===== src/rtl/bram_axis_streamer.sv =====
`default_nettype none
// ============================================================================
// Module   : bram_axis_streamer
// Purpose  : Streams DEPTH pixels from NUM_DIR parallel BRAM banks as AXI-Stream
//            beats through a credit-limited FIFO. Optional: BRAM_STREAM_TUSER_EN.
// Revision : 1.0
// ============================================================================
module bram_axis_streamer #(
  parameter int DATA_WIDTH    = 16,
  parameter int NUM_DIR       = 9,
  parameter int DEPTH         = 2500,
  parameter int ADDRESS_WIDTH = 12,
  parameter int READ_LATENCY  = 1,
  parameter int FIFO_DEPTH    = 4
) (
  input  logic                               clk,
  input  logic                               rst,
  input  logic                               frame_ready,
  output logic                               bram_en,
  output logic [ADDRESS_WIDTH-1:0]           bram_addr,
  input  logic [NUM_DIR*DATA_WIDTH-1:0]      bram_rdata,
  output logic [NUM_DIR*DATA_WIDTH-1:0]      m_axis_tdata,
  output logic                               m_axis_tvalid,
  input  logic                               m_axis_tready,
  output logic                               m_axis_tlast,
  output logic [NUM_DIR*DATA_WIDTH/8-1:0]    m_axis_tkeep,
`ifdef BRAM_STREAM_TUSER_EN
  output logic                               m_axis_tuser,
`endif
  output logic                               busy,
  output logic                               frame_done,
  output logic                               frame_overrun
);

  localparam int TW  = NUM_DIR * DATA_WIDTH;
  localparam int KW  = TW / 8;
  localparam int CW  = $clog2(FIFO_DEPTH + 1);
  localparam int CRW = CW + 1;
  localparam int PW  = (FIFO_DEPTH > 1) ? $clog2(FIFO_DEPTH) : 1;
  localparam logic [ADDRESS_WIDTH-1:0] LAST_ADDR = ADDRESS_WIDTH'(DEPTH - 1);

  typedef enum logic [1:0] {
    S_IDLE   = 2'd0,
    S_STREAM = 2'd1,
    S_DRAIN  = 2'd2
  } state_e;

  state_e                   state_q, state_d;
  logic [ADDRESS_WIDTH-1:0] addr_q, addr_d;
  logic [READ_LATENCY-1:0]  vld_pipe_q, last_pipe_q;
  logic [TW-1:0]            fifo_data_q [FIFO_DEPTH];
  logic [FIFO_DEPTH-1:0]    fifo_last_q;
  logic [PW-1:0]            rd_ptr_q, wr_ptr_q;
  logic [CW-1:0]            count_q;
  logic                     frame_done_q, frame_overrun_q;

  logic [CW-1:0]            outstanding;
  logic [CRW-1:0]           credit_used;
  logic                     credit_ok;
  logic                     issue, issue_last;
  logic                     fifo_wr, fifo_rd, head_last;

  function automatic logic [PW-1:0] ptr_inc(input logic [PW-1:0] p);
    return (p == PW'(FIFO_DEPTH - 1)) ? '0 : p + PW'(1);
  endfunction

  // Reads in flight plus beats already buffered must never exceed FIFO_DEPTH.
  always_comb begin
    outstanding = '0;
    for (int i = 0; i < READ_LATENCY; i++) begin
      outstanding = outstanding + CW'(vld_pipe_q[i]);
    end
  end

  assign credit_used = {1'b0, outstanding} + {1'b0, count_q};
  assign credit_ok   = credit_used < CRW'(FIFO_DEPTH);
  assign issue_last  = (addr_q == LAST_ADDR);

  always_comb begin
    state_d = state_q;
    addr_d  = addr_q;
    issue   = 1'b0;
    case (state_q)
      S_IDLE: begin
        if (frame_ready) begin
          addr_d  = '0;
          state_d = S_STREAM;
        end
      end
      S_STREAM: begin
        if (credit_ok) begin
          issue  = 1'b1;
          addr_d = addr_q + ADDRESS_WIDTH'(1);
          if (issue_last) begin
            state_d = S_DRAIN;
          end
        end
      end
      S_DRAIN: begin
        if (fifo_rd && head_last) begin
          state_d = S_IDLE;
        end
      end
      default: state_d = S_IDLE;
    endcase
  end

  always_ff @(posedge clk) begin
    if (rst) begin
      state_q         <= S_IDLE;
      addr_q          <= '0;
      frame_done_q    <= 1'b0;
      frame_overrun_q <= 1'b0;
    end else begin
      state_q         <= state_d;
      addr_q          <= addr_d;
      frame_done_q    <= (state_q == S_DRAIN) && fifo_rd && head_last;
      frame_overrun_q <= frame_ready && (state_q != S_IDLE);
    end
  end

  always_ff @(posedge clk) begin
    if (rst) begin
      vld_pipe_q  <= '0;
      last_pipe_q <= '0;
    end else begin
      vld_pipe_q[0]  <= issue;
      last_pipe_q[0] <= issue & issue_last;
      for (int i = 1; i < READ_LATENCY; i++) begin
        vld_pipe_q[i]  <= vld_pipe_q[i-1];
        last_pipe_q[i] <= last_pipe_q[i-1];
      end
    end
  end

  assign fifo_wr   = vld_pipe_q[READ_LATENCY-1];
  assign fifo_rd   = m_axis_tvalid & m_axis_tready;
  assign head_last = fifo_last_q[rd_ptr_q];

  always_ff @(posedge clk) begin
    if (fifo_wr) begin
      fifo_data_q[wr_ptr_q] <= bram_rdata;
      fifo_last_q[wr_ptr_q] <= last_pipe_q[READ_LATENCY-1];
    end
  end

  always_ff @(posedge clk) begin
    if (rst) begin
      rd_ptr_q <= '0;
      wr_ptr_q <= '0;
      count_q  <= '0;
    end else begin
      if (fifo_wr) begin
        wr_ptr_q <= ptr_inc(wr_ptr_q);
      end
      if (fifo_rd) begin
        rd_ptr_q <= ptr_inc(rd_ptr_q);
      end
      count_q <= count_q + CW'(fifo_wr) - CW'(fifo_rd);
    end
  end

`ifdef BRAM_STREAM_TUSER_EN
  logic [READ_LATENCY-1:0] first_pipe_q;
  logic [FIFO_DEPTH-1:0]   fifo_first_q;

  always_ff @(posedge clk) begin
    if (rst) begin
      first_pipe_q <= '0;
    end else begin
      first_pipe_q[0] <= issue & (addr_q == '0);
      for (int i = 1; i < READ_LATENCY; i++) begin
        first_pipe_q[i] <= first_pipe_q[i-1];
      end
    end
  end

  always_ff @(posedge clk) begin
    if (fifo_wr) begin
      fifo_first_q[wr_ptr_q] <= first_pipe_q[READ_LATENCY-1];
    end
  end

  assign m_axis_tuser = m_axis_tvalid & fifo_first_q[rd_ptr_q];
`endif

  // Head outputs are gated by tvalid so idle outputs read as zero.
  assign m_axis_tvalid = (count_q != '0);
  assign m_axis_tdata  = m_axis_tvalid ? fifo_data_q[rd_ptr_q] : '0;
  assign m_axis_tlast  = m_axis_tvalid & head_last;
  assign m_axis_tkeep  = {KW{m_axis_tvalid}};
  assign bram_en       = issue;
  assign bram_addr     = addr_q;
  assign busy          = (state_q != S_IDLE);
  assign frame_done    = frame_done_q;
  assign frame_overrun = frame_overrun_q;

endmodule
`default_nettype wire


===== config.mk =====
export PLATFORM = ihp-sg13g2
export DESIGN_NAME = bram_axis_streamer
export DESIGN_NICKNAME = d
export VERILOG_FILES = /design/src/rtl/bram_axis_streamer.sv
export SDC_FILE = /design/constraint.sdc
export NUM_CORES = 1
export LEC_CHECK = 0
export BUFFER_PORTS_ARGS = -buffer_cell sg13g2_buf_2
export CAP_MARGIN = 0
export CORE_MARGIN = 25
export CORE_UTILIZATION = 33
export DETAILED_ROUTE_END_ITERATION = 8
export PLACE_DENSITY_LB_ADDON = 0.3
export SYNTH_ARGS = -nofsm -noshare
export SYNTH_HDL_FRONTEND = slang
export SYNTH_SLANG_ARGS = --single-unit

===== constraint.sdc =====
create_clock -name clk -period 1.3 [get_ports clk]
set_input_delay 0.13 -clock clk [delete_from_list [all_inputs] [get_ports clk]]
set_output_delay 0.13 -clock clk [all_outputs]
set_load 0.02 [all_outputs]

==> metrics.log, run 1 <==
INFO  metric cp-endpoint = m_axis_tdata[67]
INFO  metric cts.clk_slew.worst_paths = around 0.020 ns
INFO  metric via_count = 16.7k
INFO  metric setup_repair_after_global_routing_missed_its_margin = yes
INFO  metric globalRouteTotalUtil = 6.74%
INFO  metric critPathRequiredTime = around 1.2 ns
INFO  metric final.hold.worst_slack = approximately 0.31 ns
INFO  metric startpoint_type = flip-flop
INFO  metric vias_in_the_first_global_route = 19.2k
INFO  metric timing.final.hold_violations = 0
INFO  metric cellLeakagePower = around 5.8 µW
INFO  metric drtAntennaViolNets = 0
INFO  metric setup.reg_to_reg.worst_slack = 0.07 ns
INFO  metric critPathKind = flip-flop to primary output
INFO  metric status = complete, but fails checks
INFO  metric worstRegToRegCells = 7
INFO  metric drt_pre_antenna_iters = 4
INFO  metric placed_cells_incl_taps = 2752
INFO  metric drt_wl_total = 104000 µm
INFO  metric max-vdd-ir-drop = 14.8 mV
INFO  metric cp-end-kind = primary output
INFO  metric seq_area_frac_synth = ~59%
INFO  metric cp_data_arrival_time = 1.30 ns
INFO  metric average_vias_per_placed_instance = 5.50
INFO  metric gp_congestion = 0.555
INFO  metric fanout_violations = 1
INFO  metric final_min_period_over_clock_period = 110%
INFO  metric synth.ff_latch_count = around 610
INFO  metric io-pin-count = roughly 330
INFO  metric tritoncts = done
INFO  metric core_area = roughly 150000 µm²
INFO  metric synth_cell_type_count = 39
INFO  metric synthesis.yosys.warnings = 1
INFO  metric sink_count_of_the_clock_tree = 607
INFO  metric chipHeight = between 400 and 500 µm
INFO  metric worst_skew_late_latency = 0.34 ns
INFO  metric final_cell_mix = sg13g2_tiehi (607), sg13g2_dfrbpq_1 (602), sg13g2_mux2_1 (581)
INFO  metric initial_core_util = 33.5%
INFO  metric drc = 0
INFO  metric violations = max-fanout violations, negative setup slack
INFO  metric min-delay-path-class = flip-flop to flip-flop
INFO  metric buffer_ports.inserted = 327
INFO  metric post-layout-total-power = 56700 µW
INFO  metric drt_iter0_markers = 612
INFO  metric netlist_area = 50400 µm²
INFO  metric grt_first_pass_wirelength = 153000 µm
INFO  metric cts_max_level = 4
INFO  metric tightest_slew = approximately 0.3 ns
INFO  metric fraction_of_final_layout_cells_with_drive_strength_greater_than_1 = 22.6%
INFO  metric maxCapViolCount = 0
INFO  metric final_stage_net_count = 3188
INFO  metric post_syn_instances = ~1.8k
INFO  metric critical_path.max_fanout = 8
INFO  metric floorplan.die.width = 441 µm
INFO  metric final_critical_path_setup_slack = -0.128 ns
INFO  metric timing.fmax = 700 MHz
INFO  metric clock_tree.buffer_depth = 3
INFO  metric dpl.hpwl = 77100 µm
INFO  metric antenna_cells = 0
INFO  metric finalSetupViolCount = roughly 160
INFO  metric placement_rows = 102
INFO  metric overflow = 0
INFO  metric crit-reg2reg-capture = bram_addr[8]
INFO  metric fin_worst_skew = roughly 0.0060 ns
INFO  metric min_period = 1.43 ns
INFO  metric final-max-slew-violation-count = 0
INFO  metric most_frequent_standard_cell_in_the_layout_excluding_fill_and_tap_cells = sg13g2_tiehi
INFO  metric power_density = 813 nW/µm²
INFO  metric dp_slack = -0.194 ns
INFO  metric fin_cells = 3043
INFO  metric flow.area_growth_from_synthesis = 38.3%
INFO  metric floorplan.tapcells = 0
INFO  metric number_of_antenna_violations_at_the_first_check_in_global_routing = 1
INFO  metric worst_slew_margin_rel = 88.2%
INFO  metric grt_start_max_net_pins = 17
INFO  metric wl_per_cell = around 34 µm
INFO  metric die_area = between 150000 and 200000 µm²
INFO  metric synth_area_per_cell = 28.7 µm²
INFO  metric root_buffer_cell = sg13g2_buf_16
INFO  metric r2r_start = fifo_wr
INFO  metric clock_buffers_created_by_tritoncts = between 90 and 100
area by class of cell:
cell class / count / area (µm²)
fillers: 8078 / 80800
flip-flops and latches: 607 / 29700
repair buffers: 743 / 12500
inverters: 11 / 65.3
clock inverters: 1 / 5.44
multi-input cells: 977 / 18600
tie cells: 607 / 4410
clock buffers: 97 / 4400
cell families after synthesis:
logic type,share of synthesized area (%)
flip-flops,59.0
other,0.0144
XOR/XNOR,0.288
buffers and inverters,4.29
multiplexers,31.9
AO/OA/AOI/OAI,0.439
AND/OR/NAND/NOR,4.07
flip-flops by register name (all words and copies together), names as in the netlist, named ones only:
name / cells
fifo_data_q: 576
bram_addr: 12
fifo_last_q: 4
count_q: 3
rd_ptr_q: 2
state_q: 2
wr_ptr_q: 2
fifo_wr: 1
frame_done: 1
frame_overrun: 1
last_pipe_q: 1
cells in the mapped netlist, drive strengths merged:
| cell type | count | share of area [%] |
|---|---|---|
| nand3b | 1 | 0.025 |
| nand3 | 8 | 0.14 |
| and2 | 151 | 2.7 |
| mux2 | 581 | 21 |
| a21o | 1 | 0.025 |
| and4 | 1 | 0.029 |
| tiehi | 1 | 0.014 |
| inv | 11 | 0.12 |
| nand2b | 4 | 0.083 |
| nor3 | 6 | 0.12 |
| o21ai | 5 | 0.090 |
| nor2 | 19 | 0.28 |
| or4 | 1 | 0.029 |
| buf | 159 | 4.2 |
| a21oi | 15 | 0.32 |
| xor2 | 4 | 0.12 |
| nand2 | 8 | 0.13 |
| dfrbpq | 607 | 59 |
| nor2b | 3 | 0.054 |
| or3 | 4 | 0.11 |
| xnor2 | 6 | 0.17 |
| or2 | 3 | 0.061 |
| nand4 | 5 | 0.11 |
| and3 | 1 | 0.025 |
| nor4 | 5 | 0.15 |
| mux4 | 145 | 11 |
critical path, stage by stage (launching register included):
cell and delay (ns):
sg13g2_dfrbpq_2 0.21, sg13g2_buf_8 0.12, sg13g2_buf_8 0.10, sg13g2_buf_16 0.09, sg13g2_mux4_1 0.25, sg13g2_and2_1 0.10
sg13g2_buf_8 0.08
worst min-delay path by stage:
| stage | slack [ns] | startpoint | to | cells after the start |
|---|---|---|---|---|
| 2_1_floorplan | 0.26 | bram_rdata[0] | fifo_data_q[0][0] | 1 |
| 3_3_place_gp | 0.31 | fifo_data_q[1][0] | fifo_data_q[1][0] | 1 |
| 3_5_place_dp | 0.31 | rst | state_q[1] | 2 |
| 4_1_cts | 0.24 | rst | state_q[1] | 3 |
| 5_1_grt | 0.26 | rst | state_q[1] | 3 |
| 6_report | 0.31 | fifo_data_q[1][66] | fifo_data_q[1][66] | 1 |
metrics by stage:
step                area [µm²]  utilization [%]  TNS, ns
global placement         58500             38.9   -23.48
floorplan                54800                -        0
CTS                      68000             45.2   -29.94
finish                   69700             46.3   -11.39
detailed placement       58500             38.9   -23.64
global route             69700             46.3   -38.28
metal layers:
layer   routed length, µm  global-route usage [%]  vias up
Metal4                206                       0        2
Metal1                  -                       -     9000
Metal5                 21                       0        -
Metal2              54700                    15.5     7692
Metal3              48600                    11.7       47
report_power, final:
part,internal [µW],switching (µW)
sequential,29700,1240
combinational,6110,3140
clock,10800,5670
repair_timing:
item | 4_1_cts | 5_1_grt
gates resized for setup | 230 | 138
pin swaps | 44 | 34
setup endpoints to repair | 417 | 284
hold buffers | 147 | 0
setup buffers | 24 | 24
hold endpoints to repair | 582 | 0
No activity file was read; power rests on OpenSTA's default activity.
==> run 2, diff against run 1 <==
--- a/config.mk
+++ b/config.mk
@@ -11,6 +11,7 @@
 export CORE_UTILIZATION = 33
 export DETAILED_ROUTE_END_ITERATION = 8
 export PLACE_DENSITY_LB_ADDON = 0.3
+export REMOVE_ABC_BUFFERS = 1
 export SYNTH_ARGS = -nofsm -noshare
 export SYNTH_HDL_FRONTEND = slang
 export SYNTH_SLANG_ARGS = --single-unit
==> metrics.log, run 2 (synthesis results as in run 1) <==
INFO  metric violations = max-fanout violations, negative setup slack
INFO  metric busiest_metal_layer_after_global_routing = Metal2
INFO  metric fanout_violations = 1 (unchanged)
INFO  metric fraction_of_final_layout_cells_with_drive_strength_greater_than_1 = 22.4% (-0.21 points)
INFO  metric p_int = 47100 µW (+0.94%)
INFO  metric clock_buffers_created_by_tritoncts = 93 (unchanged)
INFO  metric final_min_period_over_clock_period = 108% (-1.6 points)
INFO  metric grt_use_metal4 = 0% (unchanged)
INFO  metric core_utilization_of_the_finished_layout = 46.7% (+0.44 points)
INFO  metric power_switching_share = 17.7% (-0.038 points)
INFO  metric core_area = 150000 µm² (unchanged)
INFO  metric drt_iter0_markers = 550 (-10%)
INFO  metric p_clk_share = 28.8% (-0.3 points)
INFO  metric via_count = 16.6k (-0.63%)
INFO  metric critical_path.max_fanout = 7 (-1)
INFO  metric fin_cells = 3040 (-0.099%)
INFO  metric final.fill_count = 8072 (-0.074%)
INFO  metric average_vias_per_placed_instance = 5.47 (-0.53%)
INFO  metric cp-end-kind = primary output
INFO  metric cts.clk_slew.worst_paths = 0.03 ns (about the same)
INFO  metric status = complete, but fails checks
INFO  metric cts_max_level = 4 (unchanged)
INFO  metric number_of_antenna_violations_at_the_first_check_in_global_routing = 0 (-1)
INFO  metric antenna_cells = 0 (unchanged)
INFO  metric placement_rows = 102 (unchanged)
INFO  metric critPathKind = flip-flop to primary output
INFO  metric fin_worst_skew = 0.0281 ns (+0.0222 ns)
INFO  metric critPathRequiredTime = 1.17 ns (about the same)
INFO  metric initial_core_util = 33.5% (unchanged)
INFO  metric buffer_ports.inserted = 327 (unchanged)
INFO  metric overflow = 0 (unchanged)
INFO  metric worst_skew_late_latency = 0.35 ns (about the same)
INFO  metric placed_cells_incl_taps = 2752 (unchanged)
INFO  metric final_stage_net_count = 3185 (-0.094%)
INFO  metric final_critical_path_setup_slack = -0.108 ns (+0.0205 ns)
INFO  metric worst_slew_margin_rel = 89.1% (+0.90 points)
INFO  metric dpl.hpwl = 78200 µm (+1.5%)
INFO  metric drt_pre_antenna_iters = 5 (+1)
INFO  metric flow.area_growth_from_synthesis = 39.6%
INFO  metric finalSetupViolCount = 160 (-0.62%)
INFO  metric die_area = 194000 µm² (unchanged)
INFO  metric setup_repair_after_global_routing_missed_its_margin = yes
INFO  metric tritoncts = done
INFO  metric min-delay-path-class = flip-flop to flip-flop
INFO  metric most_frequent_standard_cell_in_the_layout_excluding_fill_and_tap_cells = sg13g2_tiehi
INFO  metric cellLeakagePower = 5.74 µW (-0.34%)
INFO  metric globalRouteTotalUtil = 6.84% (+0.096 points)
INFO  metric chipHeight = 441 µm (unchanged)
INFO  metric io-pin-count = 328 (unchanged)
INFO  metric largest_register_ffs = 576 (unchanged)
INFO  metric final-max-slew-violation-count = 0 (unchanged)
INFO  metric min_period = 1.41 ns (-0.0205 ns)
INFO  metric power.share.combinational = 17.1% (+0.8 points)
INFO  metric maxCapViolCount = 0 (unchanged)
INFO  metric clock_tree.buffer_depth = 3 (unchanged)
INFO  metric cp_data_arrival_time = 1.28 ns (-0.02 ns)
INFO  metric drc = 0 (unchanged)
INFO  metric dp_area = 58400 µm² (-0.15%)
INFO  metric post-layout-total-power = 57200 µW (+0.89%)
INFO  metric grt_start_max_net_pins = 17 (unchanged)
INFO  metric vias_in_the_first_global_route = 19.4k (+0.96%)
INFO  metric gp_congestion = 0.563 (+1.3%)
INFO  metric floorplan.die.width = 441 µm (unchanged)
INFO  metric final_cell_mix = sg13g2_tiehi (607), sg13g2_dfrbpq_1 (600), sg13g2_mux2_1 (581)
INFO  metric power.net_switching = 10100 µW (+0.67%)
INFO  metric max-vdd-ir-drop = 13.0 mV (-12%)
INFO  metric grt_first_pass_wirelength = 154000 µm (+1.1%)
INFO  metric grt_util_metal3 = 12.0% (+0.24 points)
INFO  metric pwr-share-seq = 54.1% (-0.5 points)
INFO  metric timing.final.hold_violations = 0 (unchanged)
INFO  metric use_metal2 = 15.7% (+0.13 points)
INFO  metric sink_count_of_the_clock_tree = 607 (unchanged)
INFO  metric largest_register = fifo_data_q
INFO  metric drtAntennaViolNets = 0 (unchanged)
INFO  metric tightest_slew = 0.274 ns (-0.0226 ns)
INFO  metric floorplan.tapcells = 0 (unchanged)
INFO  metric root_buffer_cell = sg13g2_buf_16
INFO  metric drt_wl_total = 105000 µm (+1.0%)
INFO  metric wl_per_cell = 34.4 µm (+1.1%)
INFO  metric power_density = 813 nW/µm² (about the same)
INFO  metric post-route-cell-area = 70300 µm² (+0.94%)
INFO  metric timing.fmax = 710 MHz (+1.5%)
INFO  metric startpoint_type = flip-flop
==> run 2: timing repair <==
item,in CTS,in global routing
gates resized for setup,318,96
pin swaps,56,21
hold buffers,148,0
endpoints found under the hold margin,583,0
setup buffers,28,18
endpoints found under the setup margin,165,188
==> run 2: layout make-up <==
type	count	area [µm²]	area share [%]
Tie cell	607	4410	6.26
Inverter	11	65.3	0.0929
Timing Repair Buffer	740	13100	18.7
Clock inverter	1	5.44	0.00774
Sequential cell	607	29700	42.3
Clock buffer	97	4400	6.26
Multi-Input combinational cell	977	18600	26.4
==> run 2: metrics by stage <==
| stage | hold WS (ns) | setup slack (ns) | TNS, ns |
|---|---|---|---|
| floorplan | 0.180 | -6.56 | -3359.53 |
| global placement | 0.308 | 0.0631 | 0 |
| detailed placement | 0.306 | -0.0267 | -0.0971 |
| CTS | 0.189 | -0.231 | -31.64 |
| global route | 0.199 | -0.286 | -39.52 |
| finish | 0.314 | -0.108 | -10.30 |
==> run 2: worst max-delay path, stage by stage (launching register included) <==
cell and delay [ns]:
sg13g2_dfrbpq_2 0.21, sg13g2_buf_8 0.10, sg13g2_buf_16 0.09, sg13g2_buf_16 0.07, sg13g2_mux4_1 0.27, sg13g2_and2_1 0.11, sg13g2_buf_8 0.08
==> run 2: worst paths after layout <==
kind                      startpoint                  to  slack (ns)  cells past startpoint
setup / recovery           flip-flop    m_axis_tdata[17]       -0.11                      6
hold / removal    fifo_data_q[0][69]  fifo_data_q[0][69]        0.31                      1
setup reg to reg          count_q[1]        bram_addr[2]        0.04                      8
hold reg to reg   fifo_data_q[0][69]  fifo_data_q[0][69]        0.31                      1
==> run 2: power by group through the flow <==
stage	logic (µW)	registers [µW]	clock network, µW
3_5_place_dp	7030	31100	0
2_1_floorplan	6280	30800	0
3_3_place_gp	6950	30900	0
4_1_cts	9340	30900	16800
6_report	9800	30900	16500
5_1_grt	10500	31200	17500
==> run 2: layer usage <==
layer	share of wire [%]	routed length [µm]	vias up
Metal3	47	49200	40
Metal5	0	0	-
Metal1	-	-	8990
Metal2	53	55300	7606
Metal4	0.17	177	0
==> run 3, diff against run 2 <==
--- a/config.mk
+++ b/config.mk
@@ -8,10 +8,11 @@
 export BUFFER_PORTS_ARGS = -buffer_cell sg13g2_buf_2
 export CAP_MARGIN = 0
 export CORE_MARGIN = 25
-export CORE_UTILIZATION = 33
+export CORE_UTILIZATION = 44
 export DETAILED_ROUTE_END_ITERATION = 8
 export PLACE_DENSITY_LB_ADDON = 0.3
 export REMOVE_ABC_BUFFERS = 1
+export SETUP_SLACK_MARGIN = 0.5
 export SYNTH_ARGS = -nofsm -noshare
 export SYNTH_HDL_FRONTEND = slang
 export SYNTH_SLANG_ARGS = --single-unit
==> metrics.log, run 3 (synthesis results as in run 1) <==
INFO  metric setup_repair_after_global_routing_missed_its_margin = yes
INFO  metric cpPeakStageDelay = 0.29 ns (+0.02 ns)
INFO  metric p_int = 46400 µW (-1.5%)
INFO  metric critPathRequiredTime = 1.17 ns (about the same)
INFO  metric cp_cell_sequence = buf_16 -> buf_16 -> buf_16 -> mux4_1 -> and2_1 -> buf_8
INFO  metric worst_slew_margin_rel = 88.0% (-1.0 points)
INFO  metric dp_slack = 0.0301 ns (+0.0568 ns)
INFO  metric dpl.hpwl = 74400 µm (-4.8%)
INFO  metric flow.area_growth_from_synthesis = 38.5%
INFO  metric final_critical_path_setup_slack = -0.137 ns (-0.0287 ns)
INFO  metric finalSetupTns = -12.62 ns (-2.32 ns)
INFO  metric tritoncts = done
INFO  metric drt_wl_total = 99900 µm (-4.5%)
INFO  metric startpoint_type = flip-flop
INFO  metric power_density = 807 nW/µm² (-0.79%)
INFO  metric timing.final.hold_violations = 0 (unchanged)
INFO  metric min-delay-start = m_axis_tready
INFO  metric overflow = 0 (unchanged)
INFO  metric timing.fmax = 696 MHz (-2.0%)
INFO  metric placement_rows = 89 (-13%)
INFO  metric floorplan.die.width = 388 µm (-12%)
INFO  metric max-vdd-ir-drop = 16.4 mV (+26%)
INFO  metric cp_data_arrival_time = 1.31 ns (+0.03 ns)
INFO  metric grt_first_pass_wirelength = 146000 µm (-5.5%)
INFO  metric floorplan.tapcells = 0 (unchanged)
INFO  metric gp_congestion = 0.555 (-1.3%)
INFO  metric min_path_cells = 4 (+3)
INFO  metric initial_core_util = 44.3% (+11 points)
INFO  metric finalSetupViolCount = 158 (-1.3%)
INFO  metric violations = max-fanout violations, negative setup slack
INFO  metric final_stage_net_count = 3202 (+0.53%)
INFO  metric final.fill_count = 5043 (-38%)
INFO  metric largest_register = fifo_data_q
INFO  metric critPathKind = flip-flop to primary output
INFO  metric final-max-slew-violation-count = 0 (unchanged)
INFO  metric cp-end-kind = primary output
INFO  metric most_frequent_standard_cell_in_the_layout_excluding_fill_and_tap_cells = sg13g2_tiehi
INFO  metric core_area = 114000 µm² (-24%)
INFO  metric critical_path.max_fanout = 8 (+1)
INFO  metric power_switching_share = 17.6% (-0.077 points)
INFO  metric io-pin-count = 328 (unchanged)
INFO  metric cellLeakagePower = 3.48 µW (-39%)
INFO  metric drt_iter0_markers = 623 (+13%)
INFO  metric min_period = 1.44 ns (+0.0287 ns)
INFO  metric power.net_switching = 9910 µW (-2.0%)
INFO  metric cts.clk_slew.worst_paths = 0.02 ns (about the same)
INFO  metric status = complete, but fails checks
INFO  metric setup.reg_to_reg.worst_slack = 0.09 ns (+0.05 ns)
INFO  metric average_vias_per_placed_instance = 5.53 (+1.0%)
INFO  metric clock_tree.buffer_depth = 3 (unchanged)
INFO  metric drtAntennaViolNets = 0 (unchanged)
INFO  metric p_clk_share = 29.1% (+0.3 points)
INFO  metric drc = 0 (unchanged)
INFO  metric wl_per_cell = 32.7 µm (-5.0%)
INFO  metric fanout_violations = 1 (unchanged)
INFO  metric root_buffer_cell = sg13g2_buf_16
INFO  metric fin_worst_skew = 0.00701 ns (-0.0211 ns)
INFO  metric crit_buf_inv = 4 (unchanged)
INFO  metric tightest_slew = 0.300 ns (+0.0257 ns)
INFO  metric path_delay_family = buffers and inverters
INFO  metric chipHeight = 388 µm (-12%)
INFO  metric antenna_cells = 0 (unchanged)
INFO  metric r2r_start = count_q[2]
INFO  metric timing.critical_path.slowest_stage_cell = sg13g2_mux4_1
INFO  metric via_count = 16.9k (+1.6%)
INFO  metric grt_start_max_net_pins = 17 (unchanged)
INFO  metric critical-path-top-cell-by-count = sg13g2_buf_16
INFO  metric worstRegToRegCells = 7 (-1)
INFO  metric final_cell_mix = sg13g2_tiehi (607), sg13g2_dfrbpq_1 (596), sg13g2_mux2_1 (581)
INFO  metric pwr-share-seq = 55.0% (+0.9 points)
INFO  metric buffer_ports.inserted = 327 (unchanged)
INFO  metric min-delay-path-class = primary input to flip-flop
INFO  metric worst_skew_late_latency = 0.34 ns (about the same)
INFO  metric clock_buffers_created_by_tritoncts = 93 (unchanged)
INFO  metric number_of_antenna_violations_at_the_first_check_in_global_routing = 0 (unchanged)
INFO  metric final_min_period_over_clock_period = 111% (+2.2 points)
INFO  metric largest_register_ffs = 576 (unchanged)
INFO  metric vias_in_the_first_global_route = 19.1k (-1.5%)
INFO  metric power.share.combinational = 15.9% (-1.2 points)
INFO  metric drt_pre_antenna_iters = 5 (unchanged)
INFO  metric sink_count_of_the_clock_tree = 607 (unchanged)
INFO  metric die_area = 151000 µm² (-22%)
INFO  metric globalRouteTotalUtil = 8.33% (+1.5 points)
INFO  metric maxCapViolCount = 0 (unchanged)
INFO  metric crit-reg2reg-capture = bram_addr[2]
INFO  metric cts_max_level = 4 (unchanged)
INFO  metric fraction_of_final_layout_cells_with_drive_strength_greater_than_1 = 22.3% (-0.092 points)
## run 3: cell count changes in the layout (fill, tap and decap cells not counted), sizes merged
cell / before / now
dlygate4sd3: 148 / 147
buf: 689 / 707
## run 3: power groups by stage
stage	clock network (µW)	logic (µW)	registers, µW
finish	16400	8930	31000
global route	17200	9530	31200
CTS	16600	7550	31000
detailed placement	0	6900	31100
global placement	0	6790	31000
floorplan	0	6280	30800
## run 3: what timing repair did
action | in CTS | in global routing
resized for setup | 93 | 288
hold endpoints to repair | 577 | 0
setup buffers | 6 | 57
hold buffers | 147 | 0
pin swaps | 8 | 40
endpoints found under the setup margin | 783 | 784
## run 3: how the worst max path moves through the flow
stage	startpoint	to	cells past startpoint
final	flip-flop	m_axis_tdata[70]	6
after global routing	flip-flop	m_axis_tdata[113]	6
after CTS	flip-flop	m_axis_tdata[65]	6
after detailed placement	fifo_wr	fifo_data_q[1][74]	6
after global placement	fifo_wr	fifo_data_q[1][87]	6
after floorplan	fifo_wr	fifo_data_q[0][0]	3
## run 3: tightest hold or removal path, delay by kind of cell
kind | cells | cell delay [ns]
xor gates and xnor gates | 1 | 0.08
buffers and inverters | 1 | 0.08
and+or+nand+nor | 2 | 0.10
## run 3: area by class of cell
cell class | instances | area [µm²] | area share, %
Timing Repair Buffer | 757 | 12600 | 18.0
Inverter | 11 | 85.3 | 0.122
Sequential cell | 607 | 29800 | 42.6
Tie cell | 607 | 4410 | 6.31
Multi-Input combinational cell | 977 | 18500 | 26.6
Clock inverter | 1 | 5.44 | 0.00780
Clock buffer | 97 | 4400 | 6.30
## run 3: layer usage
metal   global-route usage [%]  up-vias  wire length, µm
Metal5                       0        -                0
Metal4                  0.0308        0              514
Metal3                    13.7      109            44600
Metal2                    20.2     7752            54800
Metal1                       -     9036                -
## run 3: stage by stage
step | cell area (µm²) | total power [µW] | std cells | hold WS (ns) | util (%)
2_1_floorplan | 52700 | 37100 | 2202 | 0.180 | -
4_1_cts | 66200 | 55100 | 3000 | 0.0331 | 58.2
5_1_grt | 69800 | 58000 | 3057 | 0.0347 | 61.4
3_3_place_gp | 58500 | 37800 | 2749 | 0.292 | 51.5
6_report | 69800 | 56300 | 3057 | 0.0993 | 61.4
3_5_place_dp | 58500 | 38000 | 2749 | 0.288 | 51.5
